===== src/rtl/pattern_gen_pkg.sv =====
// Shared types and constants for the parametrised pattern generator.
package pattern_gen_pkg;

    typedef enum logic [2:0] {
        PG_CONST   = 3'd0,
        PG_RAMP_X  = 3'd1,
        PG_RAMP_Y  = 3'd2,
        PG_RAMP_XY = 3'd3,
        PG_CHECKER = 3'd4,
        PG_PRBS    = 3'd5
    } pg_mode_e;

    typedef enum logic [1:0] {
        ST_IDLE,
        ST_WAIT_LINE,
        ST_ACTIVE
    } pg_state_e;

    // x^16+x^14+x^13+x^11+1 in right-shifting Fibonacci form: taps at bits 0,2,3,5
    localparam logic [15:0] LFSR_SEED = 16'hACE1;
    localparam logic [15:0] LFSR_TAPS = 16'h002D;

    // Width of a counter over 0..n-1, never narrower than one bit
    function automatic int pg_w(input int n);
        return (n > 1) ? $clog2(n) : 1;
    endfunction

endpackage


===== src/rtl/pattern_gen_param_if.sv =====
// Sync/config inputs and pixel outputs of the pattern generator.
interface pattern_gen_param_if
    import pattern_gen_pkg::*;
#(
    parameter int DATA_W      = 12,
    parameter int DELTA_W     = 2,
    parameter int LINE_LEN    = 640,
    parameter int FRAME_LINES = 480
) ();
    localparam int PX_W = pg_w(LINE_LEN);
    localparam int LY_W = pg_w(FRAME_LINES);

    logic                f_sync;
    logic                sync;
    logic [DATA_W-1:0]   constVal;
    logic [DELTA_W-1:0]  X;
    logic [DELTA_W-1:0]  Y;
    logic [2:0]          Mode;

    logic [DATA_W-1:0]   cnt;
    logic                cnt_vld;
    logic [PX_W-1:0]     pix_x;
    logic [LY_W-1:0]     line_y;
    logic                frame_done;

    modport master (
        output f_sync, sync, constVal, X, Y, Mode,
        input  cnt, cnt_vld, pix_x, line_y, frame_done
    );

    modport slave (
        input  f_sync, sync, constVal, X, Y, Mode,
        output cnt, cnt_vld, pix_x, line_y, frame_done
    );
endinterface


===== src/rtl/pattern_gen_lfsr.sv =====
// 16-bit Fibonacci LFSR used for the PRBS pattern; load wins over enable.
module pattern_gen_lfsr
    import pattern_gen_pkg::*;
(
    input  logic        clk,
    input  logic        rst,
    input  logic        en,
    input  logic        load,
    input  logic [15:0] seed,
    output logic [15:0] value
);
    logic fb;

    // Feedback is the parity of the tapped bits
    always_comb fb = ^(value & LFSR_TAPS);

    // Shift right, new bit enters at the top
    always_ff @(posedge clk) begin
        if (rst)       value <= LFSR_SEED;
        else if (load) value <= seed;
        else if (en)   value <= {fb, value[15:1]};
    end
endmodule


===== src/rtl/pattern_gen_param.sv =====
// Parametrised frame/line pattern generator.
// Optional feature: define PATGEN_PRBS_EN to enable mode 5 (LFSR pattern);
// without it mode 5 emits 0 like the reserved modes.
module pattern_gen_param
    import pattern_gen_pkg::*;
#(
    parameter int DATA_W      = 12,
    parameter int DELTA_W     = 2,
    parameter int LINE_LEN    = 640,
    parameter int FRAME_LINES = 480,
    parameter int CHK_LOG2    = 3
) (
    input  logic           clk,
    input  logic           rst,
    pattern_gen_param_if.slave bus
);
    localparam int PX_W = pg_w(LINE_LEN);
    localparam int LY_W = pg_w(FRAME_LINES);

    pg_state_e           state, state_nxt;

    // Configuration latched at f_sync so mid-frame input changes are ignored
    logic [2:0]          mode_q;
    logic [DATA_W-1:0]   const_q;
    logic [DELTA_W-1:0]  x_q, y_q;

    // Position of the pixel about to be emitted, plus incremental ramp terms
    logic [DATA_W-1:0]   line_base;
    logic [DATA_W-1:0]   rx;          // pos * X, accumulated
    logic [PX_W-1:0]     pos;
    logic [LY_W-1:0]     row;
    logic                done_pend;   // last pixel of the frame went out last edge

    logic                last_px, last_row, emit, trunc, line_end, chk_odd;
    logic [PX_W-1:0]     pos_cell;
    logic [LY_W-1:0]     row_cell;
    logic [DATA_W-1:0]   pix_val;

`ifdef PATGEN_PRBS_EN
    logic [15:0]         lfsr;
    logic                unused_lfsr_hi;

    pattern_gen_lfsr u_lfsr (
        .clk   (clk),
        .rst   (rst),
        .en    (emit),
        .load  (bus.f_sync),
        .seed  (LFSR_SEED),
        .value (lfsr)
    );

    assign unused_lfsr_hi = ^lfsr;
`endif

    // State register
    always_ff @(posedge clk) begin
        if (rst) state <= ST_IDLE;
        else     state <= state_nxt;
    end

    // Next state: f_sync restarts from any state; a sync in ACTIVE ends the line early
    always_comb begin
        state_nxt = state;
        if (bus.f_sync) begin
            state_nxt = ST_WAIT_LINE;
        end else begin
            case (state)
                ST_WAIT_LINE: if (bus.sync) state_nxt = ST_ACTIVE;
                ST_ACTIVE: begin
                    if (bus.sync)   state_nxt = last_row ? ST_IDLE : ST_ACTIVE;
                    else if (last_px) state_nxt = last_row ? ST_IDLE : ST_WAIT_LINE;
                end
                default: state_nxt = state;
            endcase
        end
    end

    // Line bookkeeping strobes and the value for the pixel at (pos,row)
    always_comb begin
        last_px  = (pos == PX_W'(LINE_LEN - 1));
        last_row = (row == LY_W'(FRAME_LINES - 1));
        emit     = (state == ST_ACTIVE) && !bus.f_sync && !bus.sync;
        trunc    = (state == ST_ACTIVE) && !bus.f_sync && bus.sync;
        line_end = trunc || (emit && last_px);
        pos_cell = pos >> CHK_LOG2;
        row_cell = row >> CHK_LOG2;
        chk_odd  = pos_cell[0] ^ row_cell[0];
        pix_val  = '0;
        case (mode_q)
            PG_CONST:   pix_val = const_q;
            PG_RAMP_X:  pix_val = const_q + rx;
            PG_RAMP_Y:  pix_val = line_base;
            PG_RAMP_XY: pix_val = line_base + rx;
            PG_CHECKER: pix_val = chk_odd ? ~const_q : const_q;
`ifdef PATGEN_PRBS_EN
            PG_PRBS:    pix_val = lfsr[DATA_W-1:0];
`endif
            default:    pix_val = '0;
        endcase
    end

    // Registered outputs, latched config and position counters
    always_ff @(posedge clk) begin
        if (rst) begin
            bus.cnt        <= '0;
            bus.cnt_vld    <= 1'b0;
            bus.pix_x      <= '0;
            bus.line_y     <= '0;
            bus.frame_done <= 1'b0;
            done_pend      <= 1'b0;
            mode_q         <= '0;
            const_q        <= '0;
            x_q            <= '0;
            y_q            <= '0;
            line_base      <= '0;
            rx             <= '0;
            pos            <= '0;
            row            <= '0;
        end else begin
            bus.cnt_vld    <= emit;
            done_pend      <= emit && last_px && last_row;
            // A truncated final line has no trailing pixel, so it flags at once
            bus.frame_done <= done_pend || (trunc && last_row);
            if (emit) begin
                bus.cnt    <= pix_val;
                bus.pix_x  <= pos;
                bus.line_y <= row;
            end

            if (bus.f_sync) begin
                mode_q     <= bus.Mode;
                const_q    <= bus.constVal;
                x_q        <= bus.X;
                y_q        <= bus.Y;
                line_base  <= bus.constVal;
                rx         <= '0;
                pos        <= '0;
                row        <= '0;
                bus.pix_x  <= '0;
                bus.line_y <= '0;
            end else if (state == ST_WAIT_LINE && bus.sync) begin
                pos <= '0;
                rx  <= '0;
            end else if (line_end) begin
                pos <= '0;
                rx  <= '0;
                row <= last_row ? '0 : row + 1'b1;
                if (mode_q == PG_RAMP_Y || mode_q == PG_RAMP_XY)
                    line_base <= line_base + DATA_W'(y_q);
            end else if (emit) begin
                pos <= pos + 1'b1;
                rx  <= rx + DATA_W'(x_q);
            end
        end
    end
endmodule

===== src/flat_wrapper.sv =====
// flat-port wrapper written by rule: the top's interface ports become plain ports
module pattern_gen_param_flat import pattern_gen_pkg::*;
#(
    parameter int DATA_W      = 12,
    parameter int DELTA_W     = 2,
    parameter int LINE_LEN    = 640,
    parameter int FRAME_LINES = 480,
    parameter int CHK_LOG2    = 3
)
  (clk, rst, bus_f_sync, bus_sync, bus_constVal, bus_X, bus_Y, bus_Mode, bus_cnt, bus_cnt_vld, bus_pix_x, bus_line_y, bus_frame_done);
  pattern_gen_param_if #(.DATA_W(DATA_W), .DELTA_W(DELTA_W), .LINE_LEN(LINE_LEN), .FRAME_LINES(FRAME_LINES)) bus_i ();
  input  logic clk;
  input  logic rst;
  input wire logic [$bits(bus_i.f_sync)-1:0] bus_f_sync;
  input wire logic [$bits(bus_i.sync)-1:0] bus_sync;
  input wire logic [$bits(bus_i.constVal)-1:0] bus_constVal;
  input wire logic [$bits(bus_i.X)-1:0] bus_X;
  input wire logic [$bits(bus_i.Y)-1:0] bus_Y;
  input wire logic [$bits(bus_i.Mode)-1:0] bus_Mode;
  output wire logic [$bits(bus_i.cnt)-1:0] bus_cnt;
  output wire logic [$bits(bus_i.cnt_vld)-1:0] bus_cnt_vld;
  output wire logic [$bits(bus_i.pix_x)-1:0] bus_pix_x;
  output wire logic [$bits(bus_i.line_y)-1:0] bus_line_y;
  output wire logic [$bits(bus_i.frame_done)-1:0] bus_frame_done;
  assign bus_i.f_sync = bus_f_sync;
  assign bus_i.sync = bus_sync;
  assign bus_i.constVal = bus_constVal;
  assign bus_i.X = bus_X;
  assign bus_i.Y = bus_Y;
  assign bus_i.Mode = bus_Mode;
  assign bus_cnt = bus_i.cnt;
  assign bus_cnt_vld = bus_i.cnt_vld;
  assign bus_pix_x = bus_i.pix_x;
  assign bus_line_y = bus_i.line_y;
  assign bus_frame_done = bus_i.frame_done;
  pattern_gen_param #(.DATA_W(DATA_W), .DELTA_W(DELTA_W), .LINE_LEN(LINE_LEN), .FRAME_LINES(FRAME_LINES), .CHK_LOG2(CHK_LOG2)) u_core (.clk(clk), .rst(rst), .bus(bus_i));
endmodule

===== config.mk =====
export PLATFORM = asap7
export DESIGN_NAME = pattern_gen_param_flat
export DESIGN_NICKNAME = d
export VERILOG_FILES = /design/src/rtl/pattern_gen_pkg.sv /design/src/rtl/pattern_gen_param_if.sv /design/src/rtl/pattern_gen_lfsr.sv /design/src/rtl/pattern_gen_param.sv /design/src/flat_wrapper.sv
export SDC_FILE = /design/constraint.sdc
export NUM_CORES = 1
export LEC_CHECK = 0
export BUFFER_PORTS_ARGS = -buffer_cell BUFx3_ASAP7_75t_R
export CAP_MARGIN = 40
export CORE_MARGIN = 1.5
export CORE_UTILIZATION = 35
export CORNER = BC
export CTS_BUF_LIST = BUFx16f_ASAP7_75t_R
export CTS_CLUSTER_DIAMETER = 15
export DETAILED_ROUTE_END_ITERATION = 10
export MAX_ROUTING_LAYER = M5
export PLACE_DENSITY_LB_ADDON = 0.12
export SLEW_MARGIN = 10
export SYNTH_ARGS = -nofsm -noshare
export SYNTH_HDL_FRONTEND = slang
export SYNTH_HIERARCHICAL = 1
export SYNTH_MINIMUM_KEEP_SIZE = 0
export SYNTH_SLANG_ARGS = --single-unit

===== constraint.sdc =====
# times in ps, capacitances in fF
create_clock -name clk -period 290 [get_ports clk]
set_input_delay 43.5 -clock clk [delete_from_list [all_inputs] [get_ports clk]]
set_output_delay 43.5 -clock clk [all_outputs]
set_load 1 [all_outputs]

==> results of run 1 <==
[state kept, by name, summed over array words and instances (netlist names), 3 cells and up]
register / cells
u_core/bus.pix_x: 10
u_core/row: 9
u_core/const_q: 12
u_core/rx: 12
u_core/line_base: 12
u_core/mode_q: 3
u_core/bus.cnt: 12
u_core/bus.line_y: 9
u_core/pos: 10
[logic make-up (layout without fill, tap and decap cells)]
logic type / after synthesis / count (layout) / share of synthesized area
XOR/XNOR: 37 / 37 / 0.0674
AO/OA/AOI/OAI: 173 / 173 / 0.238
AND/OR/NAND/NOR: 267 / 267 / 0.281
buffers and inverters: 116 / 181 / 0.0789
adder cells (fa/ha/maj): 6 / 6 / 0.0114
flip-flops: 98 / 98 / 0.323
[worst max path at each step]
stage | from | endpoint
after floorplan | u_core/mode_q[0]$_SDFFE_PP0P_ | u_core/bus.cnt[10]$_SDFFE_PP0P_
after detailed placement | u_core/pos[5]$_SDFFE_PP0P_ | u_core/row[8]$_SDFFE_PP0P_
after CTS | u_core/mode_q[0]$_SDFFE_PP0P_ | u_core/bus.cnt[10]$_SDFFE_PP0P_
after global routing | u_core/mode_q[0]$_SDFFE_PP0P_ | u_core/bus.cnt[10]$_SDFFE_PP0P_
after global placement | u_core/pos[5]$_SDFFE_PP0P_ | u_core/row[8]$_SDFFE_PP0P_
final | u_core/mode_q[0]$_SDFFE_PP0P_ | u_core/bus.cnt[10]$_SDFFE_PP0P_
[per-stage QoR]
| stage | instance area [µm²] | power (mW) | setup WS [ps] | cells |
|---|---|---|---|---|
| floorplan | 88.6 | 0.692 | 3.05 | 697 |
| global placement | 96.3 | 0.719 | 15.7 | 862 |
| detailed placement | 96.3 | 0.719 | 13.2 | 862 |
| CTS | 100 | 1.26 | 15.6 | 878 |
| global route | 100 | 1.28 | 2.30 | 878 |
| finish | 100 | 1.25 | 11.7 | 878 |
[layer usage]
metal  track usage  vias to the layer above
M6               -                        0
M4          0.0164                       45
M7               -                        -
M1               -                     2543
M2           0.164                     3501
M5          0.0207                        0
M3           0.122                      280
[area by class of cell]
type | count | area (µm²) | area share
tap | 116 | 3.38 | 0.0337
sequential | 98 | 28.6 | 0.285
timing repair buffer | 92 | 8.05 | 0.0802
clock inverter | 7 | 1.14 | 0.0113
inverter | 73 | 3.30 | 0.0329
clock buffer | 9 | 2.89 | 0.0288
multi-input combinational | 483 | 53.0 | 0.528
[power by group through the flow]
| stage | Sequential [mW] | Clock (mW) | Combinational (mW) |
|---|---|---|---|
| after floorplan | 0.552 | 0 | 0.140 |
| after global placement | 0.555 | 0 | 0.164 |
| after detailed placement | 0.555 | 0 | 0.164 |
| after CTS | 0.540 | 0.551 | 0.165 |
| after global routing | 0.540 | 0.565 | 0.172 |
| final | 0.540 | 0.544 | 0.164 |
[layout by cell type, fill, tap and decap left out, types with 4 or more instances in the layout]
cell and instances:
DFFHQNx1 98, BUFx3 92, INVx1 69, NAND2x1 62, OA211x2 48, OA21x2 40
NOR2x1 37, OR3x1 34, AND3x1 31, AO21x1 24, AND2x2 22, OR2x2 21
XOR2x2 19, OAI21x1 18, OR4x1 17, XNOR2x2 16, AND4x1 11, OA31x2 10
AND5x1 10, BUFx16f 9, OR5x1 9, AOI21x1 9, OA22x2 6, INVx5 5
INVx2 4, AO31x2 4
[worst reg2reg max path: stages (launching register included)]
cell	delay, ps
DFFHQNx1	46
INVx2	14
AND4x1	27
AO211x2	22
INVx1	11
FAx1	31
AO31x2	19
AO22x2	19
AO21x2	19
OA211x2	22
AND4x1	23
OR3x1	13
==> out/metrics.csv, run 1 <==
stage;metric;value;unit
power;Combinational Power Share;0.132;
timing;Tmin final;278;ps
critical_path;WS Path Type;flop to flop;
synthesis;Post-synth top cells;DFFHQNx1, INVx1, NAND2x1;
power;Int Pwr;0.904;mW
critical_path;WP buf/inv;2;
power;LEAKAGE;69.2;nW
finish;fin nets;783;
timing;Relative slew margins;0.664;
placed_design;GP Congestion;0.609;
worst_hold_path;Hold EP;u_core/y_q[0]$_SDFFE_PP0P_;
detailed_routing;final wirelength;2010;µm
global_routing;pin count of the biggest net entering global routing;36;
critical_path;RR Endpoint;u_core/bus.cnt[10]$_SDFFE_PP0P_;
finish;final core occ;0.403;
global_routing;all-layer global routing usage;0.0857;
critical_path;Startpoint Class;flop;
timing;fin crit share;0.960;
power;Worst VDD drop;4840;µV
outcome;status;finished, final reports clean;
timing;RSZ-0062 raised after global routing;no;
finish;ANT cells;0;
detailed_routing;routed length on M2;926;µm
detailed_routing;Via Count;6369;
critical_path;critical path required time;319;ps
critical_path;CP max stage cell;DFFHQNx1;
timing;worst setup skew after layout;8.15;ps
worst_hold_path;worst hold stages;2;
synthesis;mapped cell area;88.5;µm²
clock_tree;# resized after CTS;0;
synthesis;syn avg cell area;0.127;µm²
critical_path;CP Cell Sequence;INVx2 > AND4x1 > AO211x2 > INVx1 > FAx1 > AO31x2 > AO22x2 > AO21x2 > OA211x2 > AND4x1 > OR3x1;
critical_path;element type at the critical path end;flop;
worst_hold_path;Hold Crit Class;primary input to flop;
detailed_routing;DR pass1 iterations;4;
synthesis;Seq cells post-synth;98;
detailed_routing;Wirelength per Cell;2.29;µm
synthesis;fraction of registers with async set/reset;0;
critical_path;WP data arrival;308;ps
detailed_routing;vias per inst;7.25;
floorplan;row count;58;
detailed_routing;Antenna Violating Nets Remaining;0;
clock_tree;clk slew on worst S/H paths;11;ps
power;clock network fraction of total power;0.436;
critical_path;CP top delay family;compound AO/OA/AOI/OAI gates;
critical_path;R2R depth;11;
global_routing;total grt overflow;0;
synthesis;register area share after synthesis;0.323;
critical_path;crit-path max FO;4;
timing;final setup violating endpoints;0;
timing;Hold WS;19.9;ps
clock_tree;CTS tree;built;
synthesis;Primary FF master, synth;DFFHQNx1;
clock_tree;CTS Sinks;98;
critical_path;CP max stage delay;46;ps
detailed_routing;routed wl M3;903;µm
synthesis;largest cells by area after synthesis;DFFHQNx1, OA211x2, NAND2x1;
critical_path;worst r2r src;u_core/mode_q[0]$_SDFFE_PP0P_;
floorplan;Die X;18.9;µm
critical_path;R2R Setup Slk;12;ps
clock_tree;Post-CTS Hold Buffers;0;
power;Cell Pwr Density;12400;mW/mm²
synthesis;Synth top area share;0.323;
detailed_routing;wire length on M4;114;µm
timing;Slew Viols, Final;0;
power;Reg power frac;0.432;
global_routing;first-pass GRT wire length;3030;µm
floorplan;area of the die;357;µm²
detailed_routing;drc violations;0;
clock_tree;htree depth;3;
clock_tree;clock root buffer;BUFx16f;
finish;area grow syn2layout;13.3;%
synthesis;Synth cell types;49;
synthesis;most numerous cell in the Yosys netlist;DFFHQNx1;
clock_tree;number of buffers created by CTS;9;
detailed_routing;drt first-iter violations;156;
critical_path;critical path depth in cells;11;
worst_hold_path;hold path startpoint;bus_Y[0];
power;P_sw;0.344;mW
synthesis;Synth Warn #;33;
timing;Peak Freq;3590;MHz
floorplan;Initial Utilization;0.356;
synthesis;Yosys top cell by area;DFFHQNx1;
power;Net Sw Frac;0.276;
global_routing;vias in the first global route;5672;
placed_design;IO Port Bufs;55;
floorplan;die height;18.9;µm
detailed_routing;highest metal layer with signal wires;M5;
clock_tree;setup repair bufs after CTS;0;
finish;filler instances;1212;
timing;Final Hold Viols;0;
floorplan;io pins;56;
clock_tree;clock latency on the worst-skew pair;44;ps
clock_tree;Clock Path Buffers;2;
floorplan;core area;249;µm²
finish;share of layout cells above drive strength 1;0.417;
flow_run;Max Cap Viol;0;
critical_path;most used cell, CP;AND4x1;
synthesis;Synth Instances;697;
synthesis;net count after synthesis;723;
placed_design;HPWL Detailed;1550;µm
timing;Worst Tran Pin Value;107;ps
timing;final setup TNS;0;ps
Power figures use the tool's default switching activity.
==> inputs of run 2 (changes only) <==
--- a/config.mk
+++ b/config.mk
@@ -15,6 +15,7 @@
 export DETAILED_ROUTE_END_ITERATION = 10
 export MAX_ROUTING_LAYER = M5
 export PLACE_DENSITY_LB_ADDON = 0.12
+export REMOVE_ABC_BUFFERS = 1
 export SLEW_MARGIN = 10
 export SYNTH_ARGS = -nofsm -noshare
 export SYNTH_HDL_FRONTEND = slang
==> run 2 against run 1 <==
Net effect:
- core utilization about the same
- total power up 1.3%
- clock-buffer cell count up 1
- non-clock buffer count up 1
- clock skew down 2.7 ps
- via count up 1.9%
- clock power up 3%
- sequential share of layout area about the same
- sequential power about the same
- critical path type unchanged
- highest routed layer unchanged
==> out/metrics.csv, run 2 (same netlist as run 1, synthesis figures left out) <==
stage;metric;value;unit;change
finish;commonest non-fill, non-tap cell in the layout;DFFHQNx1;;
critical_path;Critical Path Source;u_core/mode_q[2]$_SDFFE_PP0P_;;
clock_tree;clock latency on the worst-skew pair;41;ps;-2 ps
placed_design;IO Port Bufs;55;;unchanged
critical_path;CP max stage delay;56;ps;+9 ps
clock_tree;clk slew on worst S/H paths;11;ps;about the same
worst_hold_path;Hold Crit Class;primary input to flop;;
critical_path;WP data arrival;313;ps;+5 ps
power;clock network fraction of total power;0.443;;+0.007
critical_path;most used cell, CP;AND4x1;;
floorplan;core area;249;µm²;unchanged
global_routing;vias in the first global route;5965;;+5.2%
placed_design;HPWL Detailed;1560;µm;+0.24%
clock_tree;Post-CTS Hold Buffers;0;;unchanged
clock_tree;setup repair bufs after CTS;0;;unchanged
detailed_routing;drt first-iter violations;108;;-31%
critical_path;CP Cell Sequence;AND4x1 > AO211x2 > INVx1 > FAx1 > AO31x2 > AO22x1 > AO21x2 > OA211x2 > AND4x1 > OR3x1;;
global_routing;first-pass GRT wire length;3180;µm;+4.9%
power;Int Pwr;0.929;mW;+2.7%
power;Combinational Power Share;0.130;;-0.002
detailed_routing;Wirelength per Cell;2.36;µm;+3.3%
critical_path;crit-path max FO;5;;+1
timing;Tmin final;282;ps;+4.11 ps
timing;fin crit share;0.974;;+0.0142
critical_path;Startpoint Class;flop;;
critical_path;WS Path Type;flop to flop;;
global_routing;all-layer global routing usage;0.0900;;+0.00434
critical_path;WP buf/inv;1;;-1
timing;Relative slew margins;0.640;;-0.0248
floorplan;Initial Utilization;0.356;;unchanged
clock_tree;Clock Path Buffers;2;;unchanged
detailed_routing;drc violations;0;;unchanged
floorplan;die height;18.9;µm;unchanged
finish;share of layout cells above drive strength 1;0.416;;-0.00131
critical_path;critical path required time;321;ps;about the same
finish;ANT cells;0;;unchanged
critical_path;CP max stage cell;DFFHQNx1;;
worst_hold_path;hold path startpoint;bus_X[0];;
critical_path;element type at the critical path end;flop;;
timing;worst setup skew after layout;5.46;ps;-2.68 ps
clock_tree;number of buffers created by CTS;9;;unchanged
timing;Slew Viols, Final;0;;unchanged
timing;Peak Freq;3540;MHz;-1.5%
power;Net Sw Frac;0.265;;-0.0103
placed_design;GP Congestion;0.621;;+1.9%
timing;Hold WS;22.4;ps;+2.46 ps
outcome;status;finished, final reports clean;;
power;Reg power frac;0.428;;-0.004
detailed_routing;Antenna Violating Nets Remaining;0;;unchanged
detailed_routing;final wirelength;2080;µm;+3.3%
detailed_routing;Via Count;6492;;+1.9%
timing;Worst Tran Pin Value;115;ps;+7.93 ps
power;LEAKAGE;69.4;nW;+0.23%
detailed_routing;DR pass1 iterations;4;;unchanged
global_routing;M4 Use GR;0.0161;;-0.000322
floorplan;row count;58;;unchanged
global_routing;GRT M2 Usage;0.163;;-0.000673
floorplan;io pins;56;;unchanged
finish;final core occ;0.403;;about the same
timing;Final Hold Viols;0;;unchanged
floorplan;Die X;18.9;µm;unchanged
power;Cell Pwr Density;12600;mW/mm²;+1.3%
finish;most frequent cells in the layout;DFFHQNx1, BUFx3, INVx1;;
power;Worst VDD drop;4980;µV;+2.9%
timing;RSZ-0062 raised after global routing;no;;
finish;fin nets;784;;+0.13%
critical_path;worst r2r src;u_core/mode_q[2]$_SDFFE_PP0P_;;
timing;final setup violating endpoints;0;;unchanged
clock_tree;# resized after CTS;0;;unchanged
global_routing;pin count of the biggest net entering global routing;37;;+2.8%
global_routing;M3 Usage GRT;0.136;;+0.0149
detailed_routing;vias per inst;7.39;;+1.9%
critical_path;CP top delay family;compound AO/OA/AOI/OAI gates;;
clock_tree;CTS Sinks;98;;unchanged
clock_tree;CTS tree;built;;
power;Design Power;1.26;mW;+1.3%
global_routing;grt peak-use layer;M2;;
power;P_sw;0.336;mW;-2.5%
clock_tree;clock root buffer;BUFx16f;;
finish;area grow syn2layout;13.3;%;about the same
global_routing;total grt overflow;0;;unchanged
flow_run;Max Cap Viol;0;;unchanged
floorplan;area of the die;357;µm²;unchanged
clock_tree;htree depth;3;;unchanged
==> run 2: final timing paths <==
check | endpoint | slack, ps | cells past startpoint
worst max-delay path | u_core/bus.cnt[10]$_SDFFE_PP0P_ | 8 | 10
worst min-delay path | u_core/x_q[0]$_SDFFE_PP0P_ | 22 | 2
worst max register to register | u_core/bus.cnt[10]$_SDFFE_PP0P_ | 8 | 10
worst min register to register | u_core/bus.frame_done$_SDFF_PP0_ | 42 | 2
==> run 2: routing by layer <==
layer	vias up	wire length (µm)
M1	2545	-
M7	-	0
M3	277	992
M6	0	0
M4	50	121
M2	3620	900
M5	0	62
==> run 2: metrics by stage <==
stage / worst slack, ps / TNS (ps) / cell area, µm² / instances
floorplan: -64.2 / -387 / 84.8 / 654
global placement: 10.6 / 0 / 96.3 / 863
detailed placement: 6.50 / 0 / 96.3 / 863
CTS: 6.76 / 0 / 100 / 878
global route: 2.20 / 0 / 100 / 878
finish: 7.55 / 0 / 100 / 878
==> run 2: final cells by class <==
type / instances / area (µm²)
Sequential cell: 98 / 28.6
Multi-Input combinational cell: 483 / 53.0
Tap cell: 116 / 3.38
Inverter: 73 / 3.30
Fill cell: 1235 / 148
Clock buffer: 10 / 3.21
Timing Repair Buffer: 93 / 8.14
Clock inverter: 5 / 0.729
==> run 2: power groups by stage <==
stage | Sequential, mW | Combinational, mW | Clock, mW
finish | 0.541 | 0.164 | 0.560
floorplan | 0.561 | 0.112 | 0
detailed placement | 0.556 | 0.164 | 0
CTS | 0.542 | 0.164 | 0.566
global route | 0.542 | 0.171 | 0.580
global placement | 0.556 | 0.163 | 0
==> inputs of run 3 (changes only) <==
--- a/config.mk
+++ b/config.mk
@@ -7,7 +7,7 @@
 export LEC_CHECK = 0
 export BUFFER_PORTS_ARGS = -buffer_cell BUFx3_ASAP7_75t_R
 export CAP_MARGIN = 40
-export CORE_MARGIN = 1.5
+export CORE_MARGIN = 0.5
 export CORE_UTILIZATION = 35
 export CORNER = BC
 export CTS_BUF_LIST = BUFx16f_ASAP7_75t_R
==> run 3 against run 2 <==
Net effect:
- critical path depth up 1
- design area is 0.73% higher
- flip-flop and latch count unchanged
==> out/metrics.csv, run 3 (same netlist as run 1, synthesis figures left out) <==
stage;metric;value;unit;change
floorplan;die height;16.9;µm;-11%
critical_path;CP top delay family;compound AO/OA/AOI/OAI gates;;
timing;Final Hold Viols;0;;unchanged
critical_path;CP max stage delay;54;ps;-2 ps
outcome;status;finished, final reports clean;;
clock_tree;number of buffers created by CTS;9;;unchanged
critical_path;WP buf/inv;2;;+1
placed_design;placed cell count;864;;+0.12%
timing;Slew Viols, Final;0;;unchanged
finish;final std cells w/o fill;884;;+0.68%
flow_run;Max Cap Viol;0;;unchanged
clock_tree;CTS Sinks;98;;unchanged
critical_path;CP Cell Sequence;INVx5 > OR3x1 > AO21x1 > INVx1 > FAx1 > AO21x1 > AO22x1 > AO21x2 > OA211x2 > AND4x1 > OR3x1;;
global_routing;pin count of the biggest net entering global routing;26;;-30%
placed_design;IO Port Bufs;55;;unchanged
global_routing;vias in the first global route;5998;;+0.55%
clock_tree;Post-CTS Hold Buffers;0;;unchanged
timing;final setup violating endpoints;0;;unchanged
clock_tree;CTS tree;built;;
detailed_routing;Antenna Violating Nets Remaining;0;;unchanged
clock_tree;clock latency on the worst-skew pair;41;ps;about the same
critical_path;WS Path Type;flop to flop;;
clock_tree;Clock Path Buffers;2;;unchanged
global_routing;first-pass GRT wire length;3110;µm;-2.3%
finish;register area;28.6;µm²;about the same
global_routing;total grt overflow;0;;unchanged
power;LEAKAGE;70.0;nW;+0.86%
finish;most frequent cells in the layout;BUFx3, DFFHQNx1, INVx1;;
critical_path;CP max stage cell;DFFHQNx2;;
floorplan;io pins;56;;unchanged
timing;Relative slew margins;0.663;;+0.0234
finish;area grow syn2layout;14.1;%;
critical_path;WP data arrival;320;ps;+7 ps
critical_path;element type at the critical path end;flop;;
finish;commonest non-fill, non-tap cell in the layout;BUFx3;;
clock_tree;htree depth;3;;unchanged
global_routing;all-layer global routing usage;0.112;;+0.0219
finish;fin nets;789;;+0.64%
timing;worst setup skew after layout;6.05;ps;+0.584 ps
finish;area of the multi-input gates;53.0;µm²;unchanged
critical_path;critical path required time;326;ps;+5 ps
finish;ANT cells;0;;unchanged
detailed_routing;drc violations;0;;unchanged
timing;Tmin final;284;ps;+1.82 ps
power;Cell Pwr Density;12600;mW/mm²;about the same
floorplan;area of the die;286;µm²;-20%
detailed_routing;Wirelength per Cell;2.26;µm;-4.5%
detailed_routing;Via Count;6499;;+0.11%
floorplan;row count;58;;unchanged
clock_tree;clock root buffer;BUFx16f;;
timing;final setup TNS;0;ps;unchanged
worst_hold_path;Hold Crit Class;primary input to flop;;
detailed_routing;DR pass1 iterations;3;;-1
timing;Peak Freq;3520;MHz;-0.64%
detailed_routing;drt first-iter violations;149;;+38%
detailed_routing;vias per inst;7.35;;-0.57%
timing;Worst Tran Pin Value;108;ps;-7.49 ps
finish;share of layout cells above drive strength 1;0.422;;+0.00586
clock_tree;clk slew on worst S/H paths;11;ps;about the same
finish;filler instances;1231;;-0.32%
power;Worst VDD drop;5170;µV;+3.7%
critical_path;crit-path max FO;6;;+1
timing;RSZ-0062 raised after global routing;no;;
floorplan;core area;248;µm²;-0.34%
critical_path;Startpoint Class;flop;;
placed_design;HPWL Detailed;1490;µm;-4.1%
timing;fin crit share;0.980;;+0.00627
floorplan;Initial Utilization;0.357;;+0.00121
floorplan;Die X;16.9;µm;-11%
detailed_routing;final wirelength;2000;µm;-3.9%
finish;final core occ;0.408;;+0.00432
placed_design;GP Congestion;0.619;;-0.31%
-- run 3: timing repair --
item,4_1_cts,5_1_grt
setup endpoints to repair,0,3
setup buffers,0,4
gates resized for setup,0,1
-- run 3: final cells by class --
cell class / count / area share
Multi-Input combinational cell: 483 / 0.524
Sequential cell: 98 / 0.283
Timing Repair Buffer: 98 / 0.0849
Tap cell: 116 / 0.0335
Inverter: 73 / 0.0326
Clock buffer: 9 / 0.0286
Clock inverter: 7 / 0.0131
-- run 3: final timing paths --
check | depth (start not counted) | endpoint | slack (ps) | startpoint
setup reg to reg | 11 | u_core/bus.cnt[10]$_SDFFE_PP0P_ | 6 | u_core/mode_q[2]$_SDFFE_PP0P_
setup / recovery | 11 | u_core/bus.cnt[10]$_SDFFE_PP0P_ | 6 | u_core/mode_q[2]$_SDFFE_PP0P_
hold reg to reg | 1 | u_core/bus.cnt[1]$_SDFFE_PP0P_ | 42 | u_core/bus.cnt[1]$_SDFFE_PP0P_
hold / removal | 2 | u_core/x_q[1]$_SDFFE_PP0P_ | 21 | bus_X[1]
-- run 3: report_power, final --
part	switching, mW	internal [mW]
Combinational	0.0866	0.0791
Sequential	0.0164	0.524
Clock	0.260	0.308
-- run 3: metrics by stage --
step                      power [mW]  hold WS [ps]  instance area, µm²  setup slack (ps)
after floorplan                0.673          38.2                84.8             -64.2
after global placement         0.719          42.2                96.4              5.03
after detailed placement       0.720          42.0                96.4             0.196
after CTS                       1.28          19.2                 101             0.401
after global routing            1.30          18.7                 101            0.0338
final                           1.27          20.8                 101              5.73
-- run 3: per-layer routing --
layer	up-vias	GRT usage	routed length [µm]
M3	315	0.174	978
M1	2555	-	-
M5	0	0.0217	49
M7	-	-	0
M2	3581	0.209	855
M6	0	-	0
M4	48	0.0142	114
